## config.mk

```make
export PLATFORM = asap7
export DESIGN_NAME = mem_req_arbiter
export DESIGN_NICKNAME = d
export VERILOG_FILES = /design/src/rtl/mem_req_arbiter.sv
export SDC_FILE = /design/constraint.sdc
export NUM_CORES = 1
export LEC_CHECK = 0
export BUFFER_PORTS_ARGS = -buffer_cell BUFx4_ASAP7_75t_R
export CAP_MARGIN = 15
export CORE_MARGIN = 1.5
export CORE_UTILIZATION = 45
export CORNER = BC
export CTS_CLUSTER_SIZE = 8
export DETAILED_ROUTE_END_ITERATION = 8
export PLACE_DENSITY = 0.8
export SLEW_MARGIN = 20
export SYNTH_ARGS = -nofsm -noshare
export SYNTH_HDL_FRONTEND = slang
export SYNTH_SLANG_ARGS = --single-unit
```

## constraint.sdc

```tcl
# times in ps, capacitances in fF
create_clock -name CLK -period 239 [get_ports CLK]
set_input_delay 23.9 -clock CLK [delete_from_list [all_inputs] [get_ports CLK]]
set_output_delay 23.9 -clock CLK [all_outputs]
set_load 2 [all_outputs]
```

## src/rtl/mem_req_arbiter.sv

```systemverilog
// Shares one RAM port between instruction fetches and data accesses.
// Data has priority, a starvation limit lets a waiting fetch through, and a timeout aborts stuck accesses.
module mem_req_arbiter #(
  parameter int DATA_W       = 32,
  parameter int STARVE_LIMIT = 4,
  parameter int TIMEOUT      = 255,
  parameter int CNT_W        = 16
) (
  input  logic              CLK,
  input  logic              nRST,
  input  logic              iREN,
  input  logic [DATA_W-1:0] iaddr,
  output logic [DATA_W-1:0] iload,
  output logic              iwait,
  input  logic              dREN,
  input  logic              dWEN,
  input  logic [DATA_W-1:0] daddr,
  input  logic [DATA_W-1:0] dstore,
  output logic [DATA_W-1:0] dload,
  output logic              dwait,
  output logic              ram_ren,
  output logic              ram_wen,
  output logic [DATA_W-1:0] ram_addr,
  output logic [DATA_W-1:0] ram_store,
  input  logic [DATA_W-1:0] ram_load,
  input  logic              ram_ready,
  output logic              bus_err,
  output logic [CNT_W-1:0]  igrant_cnt,
  output logic [CNT_W-1:0]  dgrant_cnt
);

  localparam int SW = $clog2(STARVE_LIMIT + 2);
  localparam int TW = $clog2(TIMEOUT + 1);
  localparam logic [DATA_W-1:0] BAD_WORD = DATA_W'(32'hBAD0BAD0);

  typedef enum logic [2:0] {
    S_IDLE,
    S_IACC,
    S_DREAD,
    S_DWRITE,
    S_TURN
  } state_t;

  state_t             state_q;
  logic               ram_ren_q;
  logic               ram_wen_q;
  logic [DATA_W-1:0]  ram_addr_q;
  logic [DATA_W-1:0]  ram_store_q;
  logic               bus_err_q;
  logic [CNT_W-1:0]   igrant_cnt_q;
  logic [CNT_W-1:0]   dgrant_cnt_q;
  logic [SW-1:0]      starve_q;
  logic [TW-1:0]      to_cnt_q;

  logic [CNT_W-1:0]   igrant_cnt_d;
  logic [CNT_W-1:0]   dgrant_cnt_d;
  logic [SW-1:0]      starve_d;
  logic               fetch_wins;
  logic               in_acc;
  logic               to_hit;
  logic               acc_done;
  logic               owner_req;
  logic               done_pulse;
  logic [DATA_W-1:0]  load_val;

  always_comb begin
    igrant_cnt_d = (igrant_cnt_q == '1) ? igrant_cnt_q : igrant_cnt_q + 1'b1;
    dgrant_cnt_d = (dgrant_cnt_q == '1) ? dgrant_cnt_q : dgrant_cnt_q + 1'b1;
    // A data grant only ages the starve count while a fetch is actually waiting.
    starve_d     = iREN ? starve_q + 1'b1 : '0;
    fetch_wins   = iREN && (starve_q == SW'(STARVE_LIMIT));
  end

  always_comb begin
    in_acc    = (state_q == S_IACC) || (state_q == S_DREAD) || (state_q == S_DWRITE);
    to_hit    = in_acc && !ram_ready && (to_cnt_q == TW'(TIMEOUT - 1));
    acc_done  = in_acc && (ram_ready || to_hit);
    owner_req = 1'b0;
    case (state_q)
      S_IACC:   owner_req = iREN;
      S_DREAD:  owner_req = dREN;
      S_DWRITE: owner_req = dWEN;
      default:  owner_req = 1'b0;
    endcase
    // A requester that let go mid-access gets no completion pulse.
    done_pulse = acc_done && owner_req;
    if (to_hit)
      load_val = BAD_WORD;
    else if (state_q == S_DWRITE)
      load_val = '0;
    else
      load_val = ram_load;
    iwait = !(done_pulse && (state_q == S_IACC));
    dwait = !(done_pulse && (state_q != S_IACC));
    iload = iwait ? '0 : load_val;
    dload = dwait ? '0 : load_val;
  end

  always_ff @(posedge CLK or negedge nRST) begin
    if (!nRST) begin
      state_q      <= S_IDLE;
      ram_ren_q    <= 1'b0;
      ram_wen_q    <= 1'b0;
      ram_addr_q   <= '0;
      ram_store_q  <= '0;
      bus_err_q    <= 1'b0;
      igrant_cnt_q <= '0;
      dgrant_cnt_q <= '0;
      starve_q     <= '0;
      to_cnt_q     <= '0;
    end else begin
      case (state_q)
        S_IDLE: begin
          if (fetch_wins || (iREN && !dWEN && !dREN)) begin
            state_q      <= S_IACC;
            ram_ren_q    <= 1'b1;
            ram_addr_q   <= iaddr;
            starve_q     <= '0;
            igrant_cnt_q <= igrant_cnt_d;
          end else if (dWEN) begin
            state_q      <= S_DWRITE;
            ram_wen_q    <= 1'b1;
            ram_addr_q   <= daddr;
            ram_store_q  <= dstore;
            starve_q     <= starve_d;
            dgrant_cnt_q <= dgrant_cnt_d;
          end else if (dREN) begin
            state_q      <= S_DREAD;
            ram_ren_q    <= 1'b1;
            ram_addr_q   <= daddr;
            starve_q     <= starve_d;
            dgrant_cnt_q <= dgrant_cnt_d;
          end
        end
        S_IACC, S_DREAD, S_DWRITE: begin
          if (acc_done) begin
            state_q   <= S_TURN;
            ram_ren_q <= 1'b0;
            ram_wen_q <= 1'b0;
            to_cnt_q  <= '0;
            if (to_hit)
              bus_err_q <= 1'b1;
          end else begin
            to_cnt_q <= to_cnt_q + 1'b1;
          end
        end
        S_TURN:  state_q <= S_IDLE;
        default: state_q <= S_IDLE;
      endcase
    end
  end

  assign ram_ren    = ram_ren_q;
  assign ram_wen    = ram_wen_q;
  assign ram_addr   = ram_addr_q;
  assign ram_store  = ram_store_q;
  assign bus_err    = bus_err_q;
  assign igrant_cnt = igrant_cnt_q;
  assign dgrant_cnt = dgrant_cnt_q;

endmodule

```

## asap7_excerpts/config.mk

```make
# From asap7/config.mk (excerpt)
# A value set with ?= is a default, which the design's own settings replace.
export DONT_USE_CELLS          = *x1p*_ASAP7* *xp*_ASAP7*
export DONT_USE_CELLS          += SDF* ICG*
export MIN_ROUTING_LAYER       ?= M2
export MIN_CLK_ROUTING_LAYER   ?= M4
export MAX_ROUTING_LAYER       ?= M7
```

## asap7_excerpts/tech.lef

```lef
# From asap7/lef/asap7_tech_1x_201209.lef (excerpt)
LAYER M2
  TYPE ROUTING ;
  DIRECTION HORIZONTAL ;
  WIDTH 0.018 ;
  PITCH 0.045 0.036 ;
END M2
LAYER M3
  TYPE ROUTING ;
  DIRECTION VERTICAL ;
  PITCH 0.036 ;
  WIDTH 0.018 ;
END M3
LAYER M4
  TYPE ROUTING ;
  DIRECTION HORIZONTAL ;
  PITCH 0.048 ;
  WIDTH 0.024 ;
END M4
LAYER M5
  TYPE ROUTING ;
  DIRECTION VERTICAL ;
  PITCH 0.048 ;
  WIDTH 0.024 ;
END M5
LAYER M6
  TYPE ROUTING ;
  DIRECTION HORIZONTAL ;
  PITCH 0.064 ;
  WIDTH 0.032 ;
END M6
LAYER M7
  TYPE ROUTING ;
  DIRECTION VERTICAL ;
  PITCH 0.064 ;
  WIDTH 0.032 ;
  TYPE ROUTING ;
  DIRECTION VERTICAL ;
END M7
# From asap7/lef/asap7sc7p5t_28_R_1x_220121a.lef (excerpt)
SITE asap7sc7p5t
  CLASS CORE ;
  SIZE 0.054 BY 0.270 ;
END asap7sc7p5t
```

## asap7_excerpts/setRC.tcl

```tcl
# From asap7/setRC.tcl (excerpt)
# Resistance in kohm and capacitance in fF, per um of wire. Final timing uses extracted values instead.
set_layer_rc -layer M2 -resistance 4.62311E-02 -capacitance 1.84542E-01
set_layer_rc -layer M3 -resistance 3.63251E-02 -capacitance 1.53955E-01
set_layer_rc -layer M4 -resistance 2.03083E-02 -capacitance 1.89434E-01
set_layer_rc -layer M5 -resistance 1.93005E-02 -capacitance 1.71593E-01
set_layer_rc -layer M6 -resistance 1.18619E-02 -capacitance 1.76146E-01
set_layer_rc -layer M7 -resistance 1.25311E-02 -capacitance 1.47030E-01
set_wire_rc -signal -resistance 3.23151E-02 -capacitance 1.73323E-01
set_wire_rc -clock -resistance 5.13971E-02 -capacitance 1.44549E-01
```

## asap7_excerpts/cells.lib

```liberty
/* An excerpt, not the whole library; the values are those that the flow read. It holds, for a
   selection of cell families, the type with the most instances after synthesis of the first run. It
   also covers part of the worst setup path after layout of the first run. Some of that path's arcs
   have their delay table, with only the index points near the path's slews and loads. Units and
   nominal conditions, the same in each file, are given once. Everything else is left out. */
/* asap7/lib/NLDM/asap7sc7p5t_AO_RVT_FF_nldm_211120.lib.gz */
library (asap7sc7p5t_AO_RVT_FF_nldm_211120) {
  delay_model : table_lookup;
  capacitive_load_unit (1,ff);
  leakage_power_unit : "1pW";
  time_unit : "1ps";
  voltage_unit : "1V";
  nom_temperature : 0;
  nom_voltage : 0.77;
  operating_conditions (PVT_0P77V_0C) {
    process : 1;
    temperature : 0;
    voltage : 0.77;
  }
  lu_table_template (delay_template_7x7_x1) {
    variable_1 : input_net_transition;
    variable_2 : total_output_net_capacitance;
  }
  cell (AO21x1_ASAP7_75t_R) {
    area : 0.08748;
    leakage_power () {
      value : 82.0151;
    }
    pin (Y) {
      direction : output;
      function : "(A1 * A2) + (B)";
    }
    pin (A1) {
      direction : input;
      capacitance : 0.620008;
      rise_capacitance : 0.620008;
      fall_capacitance : 0.611597;
    }
    pin (A2) {
      direction : input;
      capacitance : 0.634173;
      rise_capacitance : 0.634173;
      fall_capacitance : 0.634001;
    }
    pin (B) {
      direction : input;
      capacitance : 0.634463;
      rise_capacitance : 0.626818;
      fall_capacitance : 0.634463;
    }
  }
  cell (AO21x2_ASAP7_75t_R) {
    area : 0.10206;
    pin (Y) {
      direction : output;
      function : "(A1 * A2) + (B)";
      timing () {
        related_pin : "A2";
        timing_sense : positive_unate;
        timing_type : combinational;
        cell_fall (delay_template_7x7_x1) {
          index_1 ("5, 10, 20, 40");
          index_2 ("2.88, 5.76, 11.52");
          values ( \
            "19.2061, 23.3113, 30.533", \
            "20.5338, 24.6547, 31.8668", \
            "23.5467, 27.6445, 34.8209", \
            "28.4088, 32.6052, 39.9467" \
          );
        }
      }
    }
    pin (A1) {
      direction : input;
      capacitance : 0.619635;
      rise_capacitance : 0.619635;
      fall_capacitance : 0.612907;
    }
    pin (A2) {
      direction : input;
      capacitance : 0.635558;
      rise_capacitance : 0.635482;
      fall_capacitance : 0.635558;
    }
    pin (B) {
      direction : input;
      capacitance : 0.635811;
      rise_capacitance : 0.628616;
      fall_capacitance : 0.635811;
    }
  }
}
/* asap7/lib/NLDM/asap7sc7p5t_INVBUF_RVT_FF_nldm_220122.lib.gz */
library (asap7sc7p5t_INVBUF_RVT_FF_nldm_211120) {
  lu_table_template (delay_template_7x7_x1) {
    variable_1 : input_net_transition;
    variable_2 : total_output_net_capacitance;
  }
  cell (BUFx3_ASAP7_75t_R) {
    area : 0.08748;
    pin (Y) {
      direction : output;
      function : "A";
      timing () {
        related_pin : "A";
        timing_sense : positive_unate;
        timing_type : combinational;
        cell_rise (delay_template_7x7_x1) {
          index_1 ("10, 20, 40");
          index_2 ("1.44, 2.88");
          values ( \
            "13.1278, 14.7776", \
            "15.8255, 17.495", \
            "19.397, 21.1285" \
          );
        }
      }
    }
    pin (A) {
      direction : input;
      capacitance : 0.693513;
      rise_capacitance : 0.693366;
      fall_capacitance : 0.693513;
    }
  }
  cell (INVx1_ASAP7_75t_R) {
    area : 0.04374;
    leakage_power () {
      value : 32.6162;
    }
    pin (Y) {
      direction : output;
      function : "!A";
    }
    pin (A) {
      direction : input;
      capacitance : 0.683716;
      rise_capacitance : 0.683678;
      fall_capacitance : 0.683716;
    }
  }
  cell (INVx4_ASAP7_75t_R) {
    area : 0.08748;
    pin (Y) {
      direction : output;
      function : "!A";
      timing () {
        related_pin : "A";
        timing_sense : negative_unate;
        timing_type : combinational;
        cell_rise (delay_template_7x7_x1) {
          index_1 ("10, 20");
          index_2 ("2.88, 5.76");
          values ( \
            "6.37304, 8.66203", \
            "8.36715, 11.3592" \
          );
        }
      }
    }
    pin (A) {
      direction : input;
      capacitance : 2.5933;
      rise_capacitance : 2.5933;
      fall_capacitance : 2.58961;
    }
  }
}
/* asap7/lib/NLDM/asap7sc7p5t_SIMPLE_RVT_FF_nldm_211120.lib.gz */
library (asap7sc7p5t_SIMPLE_RVT_FF_nldm_250407) {
  lu_table_template (delay_template_7x7) {
    variable_1 : input_net_transition;
    variable_2 : total_output_net_capacitance;
  }
  cell (OR4x1_ASAP7_75t_R) {
    area : 0.10206;
    pin (Y) {
      direction : output;
      function : "(A) + (B) + (C) + (D)";
      timing () {
        related_pin : "C";
        timing_sense : positive_unate;
        timing_type : combinational;
        cell_fall (delay_template_7x7) {
          index_1 ("10, 20, 40");
          index_2 ("0.72, 1.44, 2.88");
          values ( \
            "25.9044, 28.7735, 33.4832", \
            "27.6714, 30.5369, 35.2469", \
            "30.6466, 33.6204, 38.3894" \
          );
        }
      }
    }
    pin (A) {
      direction : input;
      capacitance : 0.65693;
      rise_capacitance : 0.65693;
      fall_capacitance : 0.65538;
    }
    pin (B) {
      direction : input;
      capacitance : 0.613645;
      rise_capacitance : 0.602144;
      fall_capacitance : 0.613645;
    }
    pin (C) {
      direction : input;
      capacitance : 0.612334;
      rise_capacitance : 0.599666;
      fall_capacitance : 0.612334;
    }
    pin (D) {
      direction : input;
      capacitance : 0.630443;
      rise_capacitance : 0.61667;
      fall_capacitance : 0.630443;
    }
  }
}
/* asap7/lib/NLDM/asap7sc7p5t_SEQ_RVT_FF_nldm_220123.lib */
library (asap7sc7p5t_SEQ_RVT_FF_nldm_220123) {
  lu_table_template (delay_template_7x7) {
    variable_1 : input_net_transition;
    variable_2 : total_output_net_capacitance;
  }
  cell (DFFASRHQNx1_ASAP7_75t_R) {
    area : 0.37908;
    leakage_power () {
      value : 190.671;
    }
    pin (QN) {
      direction : output;
      function : "IQN";
      timing () {
        related_pin : "CLK";
        timing_sense : non_unate;
        timing_type : rising_edge;
        cell_fall (delay_template_7x7) {
          index_1 ("10, 20");
          index_2 ("1.44, 2.88");
          values ( \
            "41.9779, 48.2945", \
            "44.7739, 51.0991" \
          );
        }
      }
    }
    pin (CLK) {
      direction : input;
      capacitance : 0.503152;
      rise_capacitance : 0.503152;
      fall_capacitance : 0.502958;
    }
    pin (D) {
      direction : input;
      capacitance : 0.623429;
      rise_capacitance : 0.623429;
      fall_capacitance : 0.620511;
    }
    pin (RESETN) {
      direction : input;
      capacitance : 0.802909;
      rise_capacitance : 0.802909;
      fall_capacitance : 0.800303;
    }
    pin (SETN) {
      direction : input;
      capacitance : 1.16446;
      rise_capacitance : 1.16211;
      fall_capacitance : 1.16446;
    }
    ff (IQN,IQNN) {
      clear : "!SETN";
      clocked_on : "CLK";
      next_state : "!D";
      preset : "!RESETN";
    }
  }
}
```

# Word level (Yosys, flattened, before mapping)
# Index checks and enable logic that the tools add are counted.
word_totals:
  out_inout_bits: 165
  regBits: 113
  wordCells: 90
  in_bits: 134
classes:
  reduce_logical: 31
  n_mux: 29
  n_bitwise: 2
  n_addsub: 4
  n_eq_ne: 14
op_table:
  columns: ["cell", "n"]
  rows:
  - ["$mux W32", 7]
  - ["$mux W16", 3]
  - ["$add A16 B1 Y16 const B", 2]
  - ["$eq A16 B16 Y1 const B", 2]
  - ["$mux W3", 8]
  - ["$reduce_and A3 Y1", 4]
  - ["$logic_and A1 B1 Y1", 9]
  - ["$add A8 B1 Y8 const B", 1]
  - ["$eq A8 B8 Y1 const B", 1]
  - ["$mux W8", 1]
  - ["$reduce_and A4 Y1", 2]
  - ["$eq A3 B2 Y1 const B", 2]
  - ["$mux W1", 6]
  - ["$ne A2 B2 Y1 const B", 3]
  - ["$ne A3 B3 Y1 const B", 2]
  - ["$pmux W3 S2", 1]
  - ["$logic_not A1 Y1", 5]
  - ["$logic_or A1 B1 Y1", 4]
  - ["$ne A4 B4 Y1 const B", 1]
  - ["$pmux W1 S2", 2]
  - ["$reduce_and A2 Y1", 2]
  - ["$reduce_bool A2 Y1", 2]
  - ["$add A3 B1 Y3 const B", 1]
  - ["$eq A3 B1 Y1 const B", 1]
  - ["other kinds (7)", 8]

# Depth between registers and ports, before layout
# Gate-level depths: netlist of the first run.
logic_depth:
  word_depth: 10
  depth_mapped: 9
  mapped_depth_nobuf: 6

# Worst setup path after synthesis of the first run
# OpenSTA, ideal clock, no wires.
synth_path:
  path_kind: "flip-flop to output port"
  startpoint: "register to_cnt_q[1]"
  endpoint: "output port iload[13]"
  required_ps: 215.1
  slack_ps: -27.7
  arrival_time_ps: 242.8
  n_path_buf: 2
  stages_incl_launch_ff: 9
  path_cell_list: "DFFASRHQNx1 -> OR4x1 -> OR5x1 -> AO21x1 -> BUFx6f -> INVx4 -> AND5x2 -> BUFx3 -> OA21x2"
synth_via:
  elab_chain_len: 7
  elab_cells_between_ends: 8
  classes_between: "eq/ne: 1; mux: 2; reduce/logical: 5"
synth_rtl:
  columns: ["element", "line", "rtl"]
  rows:
  - ["start, declared", "53", "logic [TW-1:0] to_cnt_q;"]
  - ["start signal, assigned", "144", "to_cnt_q <= to_cnt_q + 1'b1;"]
  - ["$eq A8 B8 Y1 *", "76", "to_hit = in_acc && !ram_ready && (to_cnt_q == TW'(TIMEOUT - 1));"]
  - ["$logic_and A1 B1 Y1 *", "76", null]
  - ["$logic_or A1 B1 Y1", "77", "acc_done = in_acc && (ram_ready || to_hit);"]
  - ["$logic_and A1 B1 Y1", "77", null]
  - ["$logic_and A1 B1 Y1", "86", "done_pulse = acc_done && owner_req;"]
  - ["$logic_and A1 B1 Y1", "93", "iwait = !(done_pulse && (state_q == S_IACC));"]
  - ["$mux W32 *", "95", "iload = iwait ? '0 : load_val;"]
  - ["end, declared", "13", "output logic [DATA_W-1:0] iload,"]
# Mark *: on every way between the ends. The rest lies on a longest branch, timed or not.

# Worst setup path in the final report of the first run
layout_path:
  startpoint: "register to_cnt_q[3]"
  endpoint: "output port iwait"
layout_via:
  elab_chain_len: 7
layout_rtl:
  columns: ["element", "line", "rtl"]
  rows:
  - ["$eq A8 B8 Y1", "76", null]
  - ["$logic_and A1 B1 Y1", "76", null]
  - ["$logic_or A1 B1 Y1", "77", null]
  - ["$logic_and A1 B1 Y1", "77", null]
  - ["$logic_and A1 B1 Y1", "86", null]
  - ["$logic_and A1 B1 Y1", "93", null]
  - ["$logic_not A1 Y1", "93", null]
  - ["end, declared", "14", "output logic iwait,"]
# No other way between the ends.

# Use of the excerpt's cells after synthesis of the first run
synth_cells_by_type:
  columns: ["cell", "n", "area_um2"]
  rows:
  - ["INVx1", 114, 4.986]
  - ["DFFASRHQNx1", 113, 42.836]
  - ["AO21x1", 72, 6.299]
  - ["OR4x1", 18, 1.837]
  - ["BUFx3", 1, 0.087]
  - ["INVx4", 1, 0.087]
  - ["other types (25)", 346, 35.575]
  - ["total", 665, 91.708]

# Worst setup path after layout of the first run, arc by arc
# With extracted wires. A load is pins plus wire; the timer also models wire resistance, so a delay can differ from the table's value at that load.
layout_path_start:
  path_kind: "flip-flop to output port"
  launch_clk_at_ps: 60.6
layout_arcs:
  columns: ["cell", "arc", "edge_in_out", "wire_delay_in_ps", "input_slew_ps", "fanout", "load_cap_fF", "cell_delay_ps"]
  rows:
  - ["DFFASRHQNx1", "CLK to QN", "rise to fall", 0.0, 11.3, 2, 1.49, 42.5]
  - ["OR4x1", "C to Y", "fall to fall", 0.1, 19.4, 2, 1.48, 30.5]
  - ["OR5x1", "A to Y", "fall to fall", 0.1, 14.0, 2, 1.75, 31.0]
  - ["AO21x2", "A2 to Y", "fall to fall", 0.3, 17.5, 2, 3.45, 23.4]
  - ["INVx4", "A to Y", "fall to rise", 0.4, 13.6, 4, 3.37, 7.4]
  - ["AND5x2", "A to Y", "rise to rise", 0.3, 9.0, 4, 5.73, 29.7]
  - ["BUFx6f", "A to Y", "rise to rise", 0.4, 25.1, 16, 12.46, 20.2]
  - ["BUFx3", "A to Y", "rise to rise", 2.2, 18.6, 1, 2.10, 16.1]
  - ["INVx3", "A to Y", "rise to fall", 0.2, 7.9, 1, 1.34, 4.4]
  - ["BUFx6f", "A to Y", "fall to fall", 0.0, 4.6, 1, 2.14, 11.1]
layout_path_end:
  arrival_time_ps: 281.3
  required_ps: 215.1
  slack_ps: -66.2

==> results of run 1 <==
final timing paths:
path	startpoint	depth (start not counted)	end	slack [ps]
setup / recovery	to_cnt_q[3]	9	iwait	-66
hold / removal	iREN	3	starve_q[1]	2
setup reg to reg	igrant_cnt[0]	5	igrant_cnt[11]	19
hold reg to reg	bus_err	1	bus_err	38
max in group asynchronous	nRST	6	to_cnt_q[5]	168
min in group asynchronous	nRST	5	ram_addr[8]	5
synthesized netlist by cell type (all sizes together) (18+ instances only):
cell type,instances
INV,115
DFFASRHQN,113
AO21,72
AOI21,65
AND3,45
NOR2,43
BUF,38
OA21,37
AND2,30
XNOR2,20
OR3,19
OR4,18
final cells by class:
| class | instances | area [sq um] |
|---|---|---|
| tie | 113 | 4.94 |
| clock buffer | 19 | 3.67 |
| timing repair buffer | 510 | 49.8 |
| tap | 104 | 3.03 |
| clock inverter | 13 | 1.65 |
| sequential | 113 | 42.8 |
| inverter | 115 | 5.13 |
| multi-input combinational | 399 | 42.3 |
| fill | 883 | 46.8 |
what timing repair did:
item	in CTS	in global routing
pin swaps	2	6
setup buffers	3	4
gates resized for setup	103	34
hold buffers	166	0
endpoints found under the hold margin	179	0
endpoints found under the setup margin	66	66
gates cloned	3	2
flip-flops by register name, summed over array words and instances (netlist names), 3 cells and up:
signal / flops
to_cnt_q: 8
ram_store: 32
state_q: 3
starve_q: 3
dgrant_cnt: 16
igrant_cnt: 16
ram_addr: 32
kinds of logic after synthesis:
kind of cell	synth area share (%)
xor gates and xnor gates	4.02
buffers and inverters	8.89
and+or+nand+nor	18.8
DFF	46.7
AOI/OAI and AO/OA	21.5
other	0.0477
metrics by stage:
step / area [sq um] / utilization [%]
6_report: 153 / 76.6
5_1_grt: 153 / 76.6
4_1_cts: 152 / 76.0
3_5_place_dp: 132 / 65.9
3_3_place_gp: 132 / 65.9
2_1_floorplan: 97.9 / -
per-layer routing:
metal | part of all wire, % | routed length, um | vias to the layer above
M1 | - | - | 3292
M2 | 32 | 869 | 4507
M3 | 50 | 1340 | 657
M4 | 12 | 327 | 185
M5 | 6.2 | 167 | 2
M6 | 0 | 0 | 0
M7 | 0 | 0 | -
tightest hold or removal path: cells and delay by family:
family	cells	cell delay [ps]
compound gates	1	18
buf+inv	2	32
power by group through the flow:
stage | Clock [uW] | Sequential, uW | Combinational (uW)
final | 820 | 1310 | 2270
after global placement | 0 | 1310 | 2080
after detailed placement | 0 | 1310 | 2100
after global routing | 852 | 1320 | 2370
after CTS | 826 | 1300 | 2250
after floorplan | 0 | 1310 | 1320
==> results.cfg, run 1 <==
[pwr]
switching_share_pct = 36.9
clock_power_share_pct = 18.7
leakage_uw = 0.0957
seqPwrFrac_pct = 29.7
p_sw_uw = 1620
p_total_uw = 4400
comb_power_share_pct = 51.6
vdd_drop_max_uv = 9830
powerDensity_nw_per_um2 = 28700
p_int_uw = 2770

[sta]
slew_headroom_pct = 62.8
setup_viol = 66
fin_skew_ps = 4.95
fin_ws_ps = -66.2
finalHoldViolCount = 0
fmax_ghz = 3.28
slew_viol_final = 0
min_period_over_period_pct = 128
finalSetupTns_ps = -4006
fin_hold_ws_ps = 1.57
rsz0062_at_grt = yes
fin_crit_ps = 305
worst_slew_pin_slew_ps = 119

[place]
dpl.cell_count = 1178
dp_slack_ps = -6.16
dp_hpwl_mm = 1.94
gp_congestion = 0.568
io_buffer_count = 298

[routing]
finalWirelength_mm = 2.71
drc_errors = 0
ant_nets = 0
route.vias.total = 8643
wire_per_inst_um = 1.95
drtIter0Drc = 195
drt-pass1-iter-count = 4
viasPerCell = 6.24

[grt]
grt_use_total_pct = 10.8
grt_pass1_vias = 8318
grt.busiest_layer = M3
grt_remaining_overflow = 0
grt_use_m2_pct = 21.6
grt_pass1_wl_mm = 4.19
grt_max_degree = 58
m3_usage_pct = 22.2
grt_use_m4_pct = 5.02

[final_layout]
instances_no_fill = 1386
fin_nets = 1403
area_growth_pct = 67.2
num_antenna_cells = 0
final_cell_mix = BUFx4, BUFx2, DFFASRHQNx1, TIEHIx1, INVx1
drive_gt1_share_pct = 51.8
layout_commonest_cell = BUFx4

[clock_tree]
cts_tree = built
root_buffer = BUFx4
clock_latency_ps = 63
cts.sinks = 113
cts.clk_slew.worst_paths_ps = 11
cts_buffer_depth = 2
h-tree-depth = 4
cts_buffers = 17

[critical_path]
crit_path_end_kind = output port
slowest_delay_ps = 43
crit_required_ps = 215
crit_slowest_cell = DFFASRHQNx1
worstSetupPathType = register to output port
crit_chain = OR4x1, OR5x1, AO21x2, INVx4, AND5x2, BUFx6f, BUFx3, INVx3, BUFx6f
startpoint_type = register
crit_family = simple AND/OR/NAND/NOR gates
crit_arrival_ps = 281
crit_path_max_fanout = 16
cp_common_cell = BUFx6f
critPathBufInv = 5

[synth]
avgSynthCellArea_sq_um = 0.138
netlist_area_sq_um = 91.7
yosysTopAreaCell = DFFASRHQNx1
yosysSeqAreaShare_pct = 46.7
synth_cells = 665
ys_seq_elements = 113
synth_warnings = 1
synth_top_area_share_pct = 46.7
async_flop_share_pct = 100
ys.flop_type = DFFASRHQNx1
synth_cell_type_count = 31
synthTopCellsByArea = DFFASRHQNx1, AOI21x1, AO21x1

[outcome]
status = complete, but fails checks
failed_checks = setup timing

[floorplan]
die_area_sq_um = 298
core_sq_um = 200
fp.dieH_um = 17.3
rows = 52
chipWidth_um = 17.3
ioPinCount = 299
initial_core_util_pct = 45.8

[flow_run]
maxCapViolCount = 0

[min_path]
min_path_type = input pin to register
(Power assumes the default switching activity.)
==> inputs of run 2 (changes only) <==
--- a/config.mk
+++ b/config.mk
@@ -9,9 +9,10 @@
 export CAP_MARGIN = 15
 export CORE_MARGIN = 1.5
-export CORE_UTILIZATION = 45
+export CORE_UTILIZATION = 46
 export CORNER = BC
+export CTS_BUF_LIST = BUFx4_ASAP7_75t_R
 export CTS_CLUSTER_SIZE = 8
 export DETAILED_ROUTE_END_ITERATION = 8
-export PLACE_DENSITY = 0.8
+export PLACE_DENSITY = 0.82
 export SLEW_MARGIN = 20
 export SYNTH_ARGS = -nofsm -noshare
==> constraint.sdc (replaced) <==
# times in ps, capacitances in fF
create_clock -name CLK -period 239 [get_ports CLK]
set_input_delay 47.8 -clock CLK [delete_from_list [all_inputs] [get_ports CLK]]
set_output_delay 47.8 -clock CLK [all_outputs]
set_load 2 [all_outputs]
==> results.cfg, run 2 (synthesized netlist as in run 1, its figures left out) <==
[place]
dp_hpwl_mm = 1.96
gp_congestion = 0.559
io_buffer_count = 298

[floorplan]
rows = 51
ioPinCount = 299
initial_core_util_pct = 47.3
chipWidth_um = 17.1
fp.dieH_um = 17.1
die_area_sq_um = 293
core_sq_um = 194

[critical_path]
startpoint_type = register
crit_slowest_cell = DFFASRHQNx1
critPathBufInv = 2
crit_required_ps = 191
crit_path_max_fanout = 16
crit_path_end_kind = output port
worstSetupPathType = register to output port
crit_chain = OR4x1, OR5x1, AO21x2, INVx4, AND4x2, AND3x1, BUFx4f
crit_arrival_ps = 275
slowest_delay_ps = 44
crit_family = simple AND/OR/NAND/NOR gates

[pwr]
vdd_drop_max_uv = 8670
p_total_uw = 3980
powerDensity_nw_per_um2 = 28300
leakage_uw = 0.0869

[clock_tree]
cts_tree = built
h-tree-depth = 4
clock_latency_ps = 56
cts_buffer_depth = 2
root_buffer = BUFx4
cts_buffers = 17
cts.clk_slew.worst_paths_ps = 19
cts.sinks = 113

[sta]
fin_ws_ps = -84.0
rsz0062_at_grt = yes
slew_viol_final = 0
finalHoldViolCount = 0
min_period_over_period_pct = 135
fin_crit_ps = 323
finalSetupTns_ps = -5210
worst_slew_pin_slew_ps = 103
fin_skew_ps = 4.64
setup_viol = 66
fin_hold_ws_ps = 8.05
fmax_ghz = 3.10
slew_headroom_pct = 67.8

[min_path]
min_path_type = input pin to register

[final_layout]
layout.area.seq_sq_um = 42.8
layout_commonest_cell = BUFx4
fillers = 976
fin_nets = 1249
drive_gt1_share_pct = 45.1
num_antenna_cells = 0
multiInputGateArea_sq_um = 42.1
utilization_pct = 72.4
area_growth_pct = 53.3
final_cell_mix = BUFx4, DFFASRHQNx1, TIEHIx1

[outcome]
failed_checks = setup timing
status = complete, but fails checks

[grt]
grt_use_total_pct = 10.1
grt_remaining_overflow = 0
grt_max_degree = 45
grt_pass1_wl_mm = 3.87
grt_pass1_vias = 7358

[flow_run]
maxCapViolCount = 0

[routing]
drc_errors = 0
viasPerCell = 6.43
wire_per_inst_um = 1.99
drt-pass1-iter-count = 4
route.vias.total = 7905
ant_nets = 0
finalWirelength_mm = 2.45
drtIter0Drc = 194
-- run 2: timing repair --
action,in CTS,in global routing
setup buffers,2,3
pin swaps,2,3
cloned,2,1
hold endpoints to repair,0,2
setup endpoints to repair,66,66
resized for setup,112,12
hold buffers,0,1
-- run 2: worst paths after layout --
path                                from             end  slack (ps)  cells after the start
max                          to_cnt_q[1]        dload[5]         -84                      7
min                             daddr[1]     ram_addr[1]           8                      3
max reg2reg                igrant_cnt[0]  igrant_cnt[11]          18                      5
min reg2reg                      bus_err         bus_err          38                      1
max in group asynchronous           nRST    ram_store[3]         155                      3
min in group asynchronous           nRST    ram_addr[12]          12                      2
-- run 2: per-layer routing --
layer | global-route usage [%] | up-vias | routed length [um] | share of wire, %
M1 | - | 2980 | - | -
M6 | 0 | 0 | 0 | 0
M2 | 21.7 | 4148 | 820 | 33
M3 | 18.6 | 598 | 1140 | 46
M4 | 4.90 | 179 | 315 | 13
M5 | 4.58 | 0 | 176 | 7.2
M7 | 0 | - | 0 | 0
-- run 2: report_power, final --
| group | switching, uW | internal [uW] |
|---|---|---|
| Sequential | 215 | 1080 |
| Combinational | 1010 | 1150 |
| Clock | 322 | 209 |
-- run 2: worst register-to-register path, stage by stage (launching register included) --
cell and delay [ps]:
DFFASRHQNx1 55, OR4x1 44, OR2x2 26, OR5x1 42, OR3x1 28, AOI22x1 12
-- run 2: per-stage QoR --
step | instance area (sq um) | worst slack (ps) | std cells
6_report | 141 | -84.0 | 1229
5_1_grt | 141 | -93.3 | 1229
4_1_cts | 140 | -87.3 | 1224
3_5_place_dp | 133 | -32.5 | 1189
3_3_place_gp | 133 | -31.2 | 1189
2_1_floorplan | 97.9 | -44.0 | 777
-- run 2: final cells by class --
type | count | share of cell area (%)
flip-flops and latches | 113 | 30.5
multi-input cells | 398 | 30.0
repair buffers | 357 | 27.7
inverters | 115 | 3.65
tie cells | 113 | 3.52
well taps | 102 | 2.12
clock inverters | 14 | 1.37
clock buffers | 17 | 1.23
==> inputs of run 3 (changes only) <==
SETUP_SLACK_MARGIN = 40.0   (was unset)
==> results.cfg, run 3 (synthesized netlist as in run 1, its figures left out) <==
[flow_run]
maxCapViolCount = 0

[clock_tree]
cts.clk_slew.worst_paths_ps = 19
h-tree-depth = 4
root_buffer = BUFx4
cts.sinks = 113
cts_buffer_depth = 2
cts_tree = built
cts_buffers = 17
clock_latency_ps = 54

[critical_path]
startpoint_type = register
slowest_delay_ps = 45
r2r_setup_slack_ps = 20
worstSetupPathType = register to output port
crit_required_ps = 191
crit_slowest_cell = DFFASRHQNx1
crit_arrival_ps = 275
crit_path_max_fanout = 7
crit_chain = OR4x1, OR5x1, AO21x2, INVx4, AND5x2, BUFx6f, AND3x4, BUFx6f
crit_path_end_kind = output port
cp_common_cell = BUFx6f

[pwr]
powerDensity_nw_per_um2 = 29700
leakage_uw = 0.103
vdd_drop_max_uv = 9550
p_total_uw = 4570

[final_layout]
final_cell_mix = BUFx4, DFFASRHQNx1, TIEHIx1
num_antenna_cells = 0
instances_no_fill = 1314
fillers = 892
fin_nets = 1334
layout_commonest_cell = BUFx4
area_growth_pct = 67.6
drive_gt1_share_pct = 51.5

[sta]
slew_viol_final = 0
min_period_over_period_pct = 135
rsz0062_at_grt = yes
setup_viol = 66
slew_headroom_pct = 67.3
worst_slew_pin_slew_ps = 105
fin_ws_ps = -83.5
finalHoldViolCount = 0
fin_crit_ps = 323
fmax_ghz = 3.10
fin_skew_ps = 4.09

[min_path]
min_path_type = input pin to register

[outcome]
status = complete, but fails checks
failed_checks = setup timing

[floorplan]
fp.dieH_um = 17.1
die_area_sq_um = 293
chipWidth_um = 17.1
ioPinCount = 299
core_sq_um = 194
initial_core_util_pct = 47.3
rows = 51

[grt]
grt_remaining_overflow = 0
grt_pass1_wl_mm = 4.00
grt_pass1_vias = 7532
grt_max_degree = 47
grt_use_total_pct = 10.4

[routing]
ant_nets = 0
drtIter0Drc = 193
route.vias.total = 8437
drc_errors = 0
drt-pass1-iter-count = 4
finalWirelength_mm = 2.84
viasPerCell = 6.42
wire_per_inst_um = 2.16

[place]
dp_slack_ps = -31.1
io_buffer_count = 298
dpl.cell_count = 1188
dp_hpwl_mm = 2.00
gp_congestion = 0.578
==> run 3: area by class of cell <==
class / count / area, sq um / area share (%)
Clock buffer: 17 / 1.74 / 1.13
Clock inverter: 14 / 1.50 / 0.977
Inverter: 115 / 5.22 / 3.40
Multi-Input combinational cell: 402 / 44.6 / 29.0
Sequential cell: 113 / 42.8 / 27.9
Tap cell: 102 / 2.97 / 1.94
Tie cell: 113 / 4.94 / 3.22
Timing Repair Buffer: 438 / 49.8 / 32.4
==> run 3: worst max-delay path, delay by kind of cell (launching register included) <==
kind                   cells  cell delay (ps)
AOI/OAI and AO/OA          1               23
and+or+nand+nor            4              111
buffers and inverters      3               38
DFF                        1               45
==> run 3: worst paths after layout <==
path                                   from             to  cells after the start
max in group asynchronous              nRST  ram_store[22]                      3
worst max register to register   state_q[2]  dgrant_cnt[7]                      9
worst min-delay path             dstore[31]  ram_store[31]                      2
min in group asynchronous              nRST    ram_addr[9]                      2
worst min register to register      bus_err        bus_err                      1
worst max-delay path            to_cnt_q[1]      iload[10]                      8
==> run 3: power breakdown <==
part           internal, uW  switching [uW]
Clock                   209             321
Sequential             1080             225
Combinational          1560            1170
==> run 3: what timing repair did <==
action                                 in CTS  in global routing
gates resized for setup                   145                 95
gates cloned                                2                 21
setup endpoints to repair                 108                154
endpoints found under the hold margin       0                  1
pin swaps                                  22                 52
setup buffers                              15                 56
hold buffers                                0                  1
==> run 3: metal layers <==
layer / wire length (um) / track usage [%] / up-vias / share of wire [%]
M4: 336 / 5.08 / 198 / 12
M3: 1370 / 19.5 / 640 / 48
M7: 0 / 0 / - / 0
M5: 216 / 5.42 / 0 / 7.6
M1: - / - / 3158 / -
M2: 920 / 21.5 / 4441 / 32
M6: 0 / 0 / 0 / 0
==> run 3: stage by stage <==
stage	utilization (%)	area (sq um)	hold slack (ps)	setup TNS [ps]
3_3_place_gp	68.7	133	37.2	-1587
3_5_place_dp	68.7	133	37.3	-1687
5_1_grt	79.2	154	4.51	-5590
6_report	79.2	154	8.29	-5148
4_1_cts	73.1	142	5.04	-5076
2_1_floorplan	-	98.1	30.9	-2110
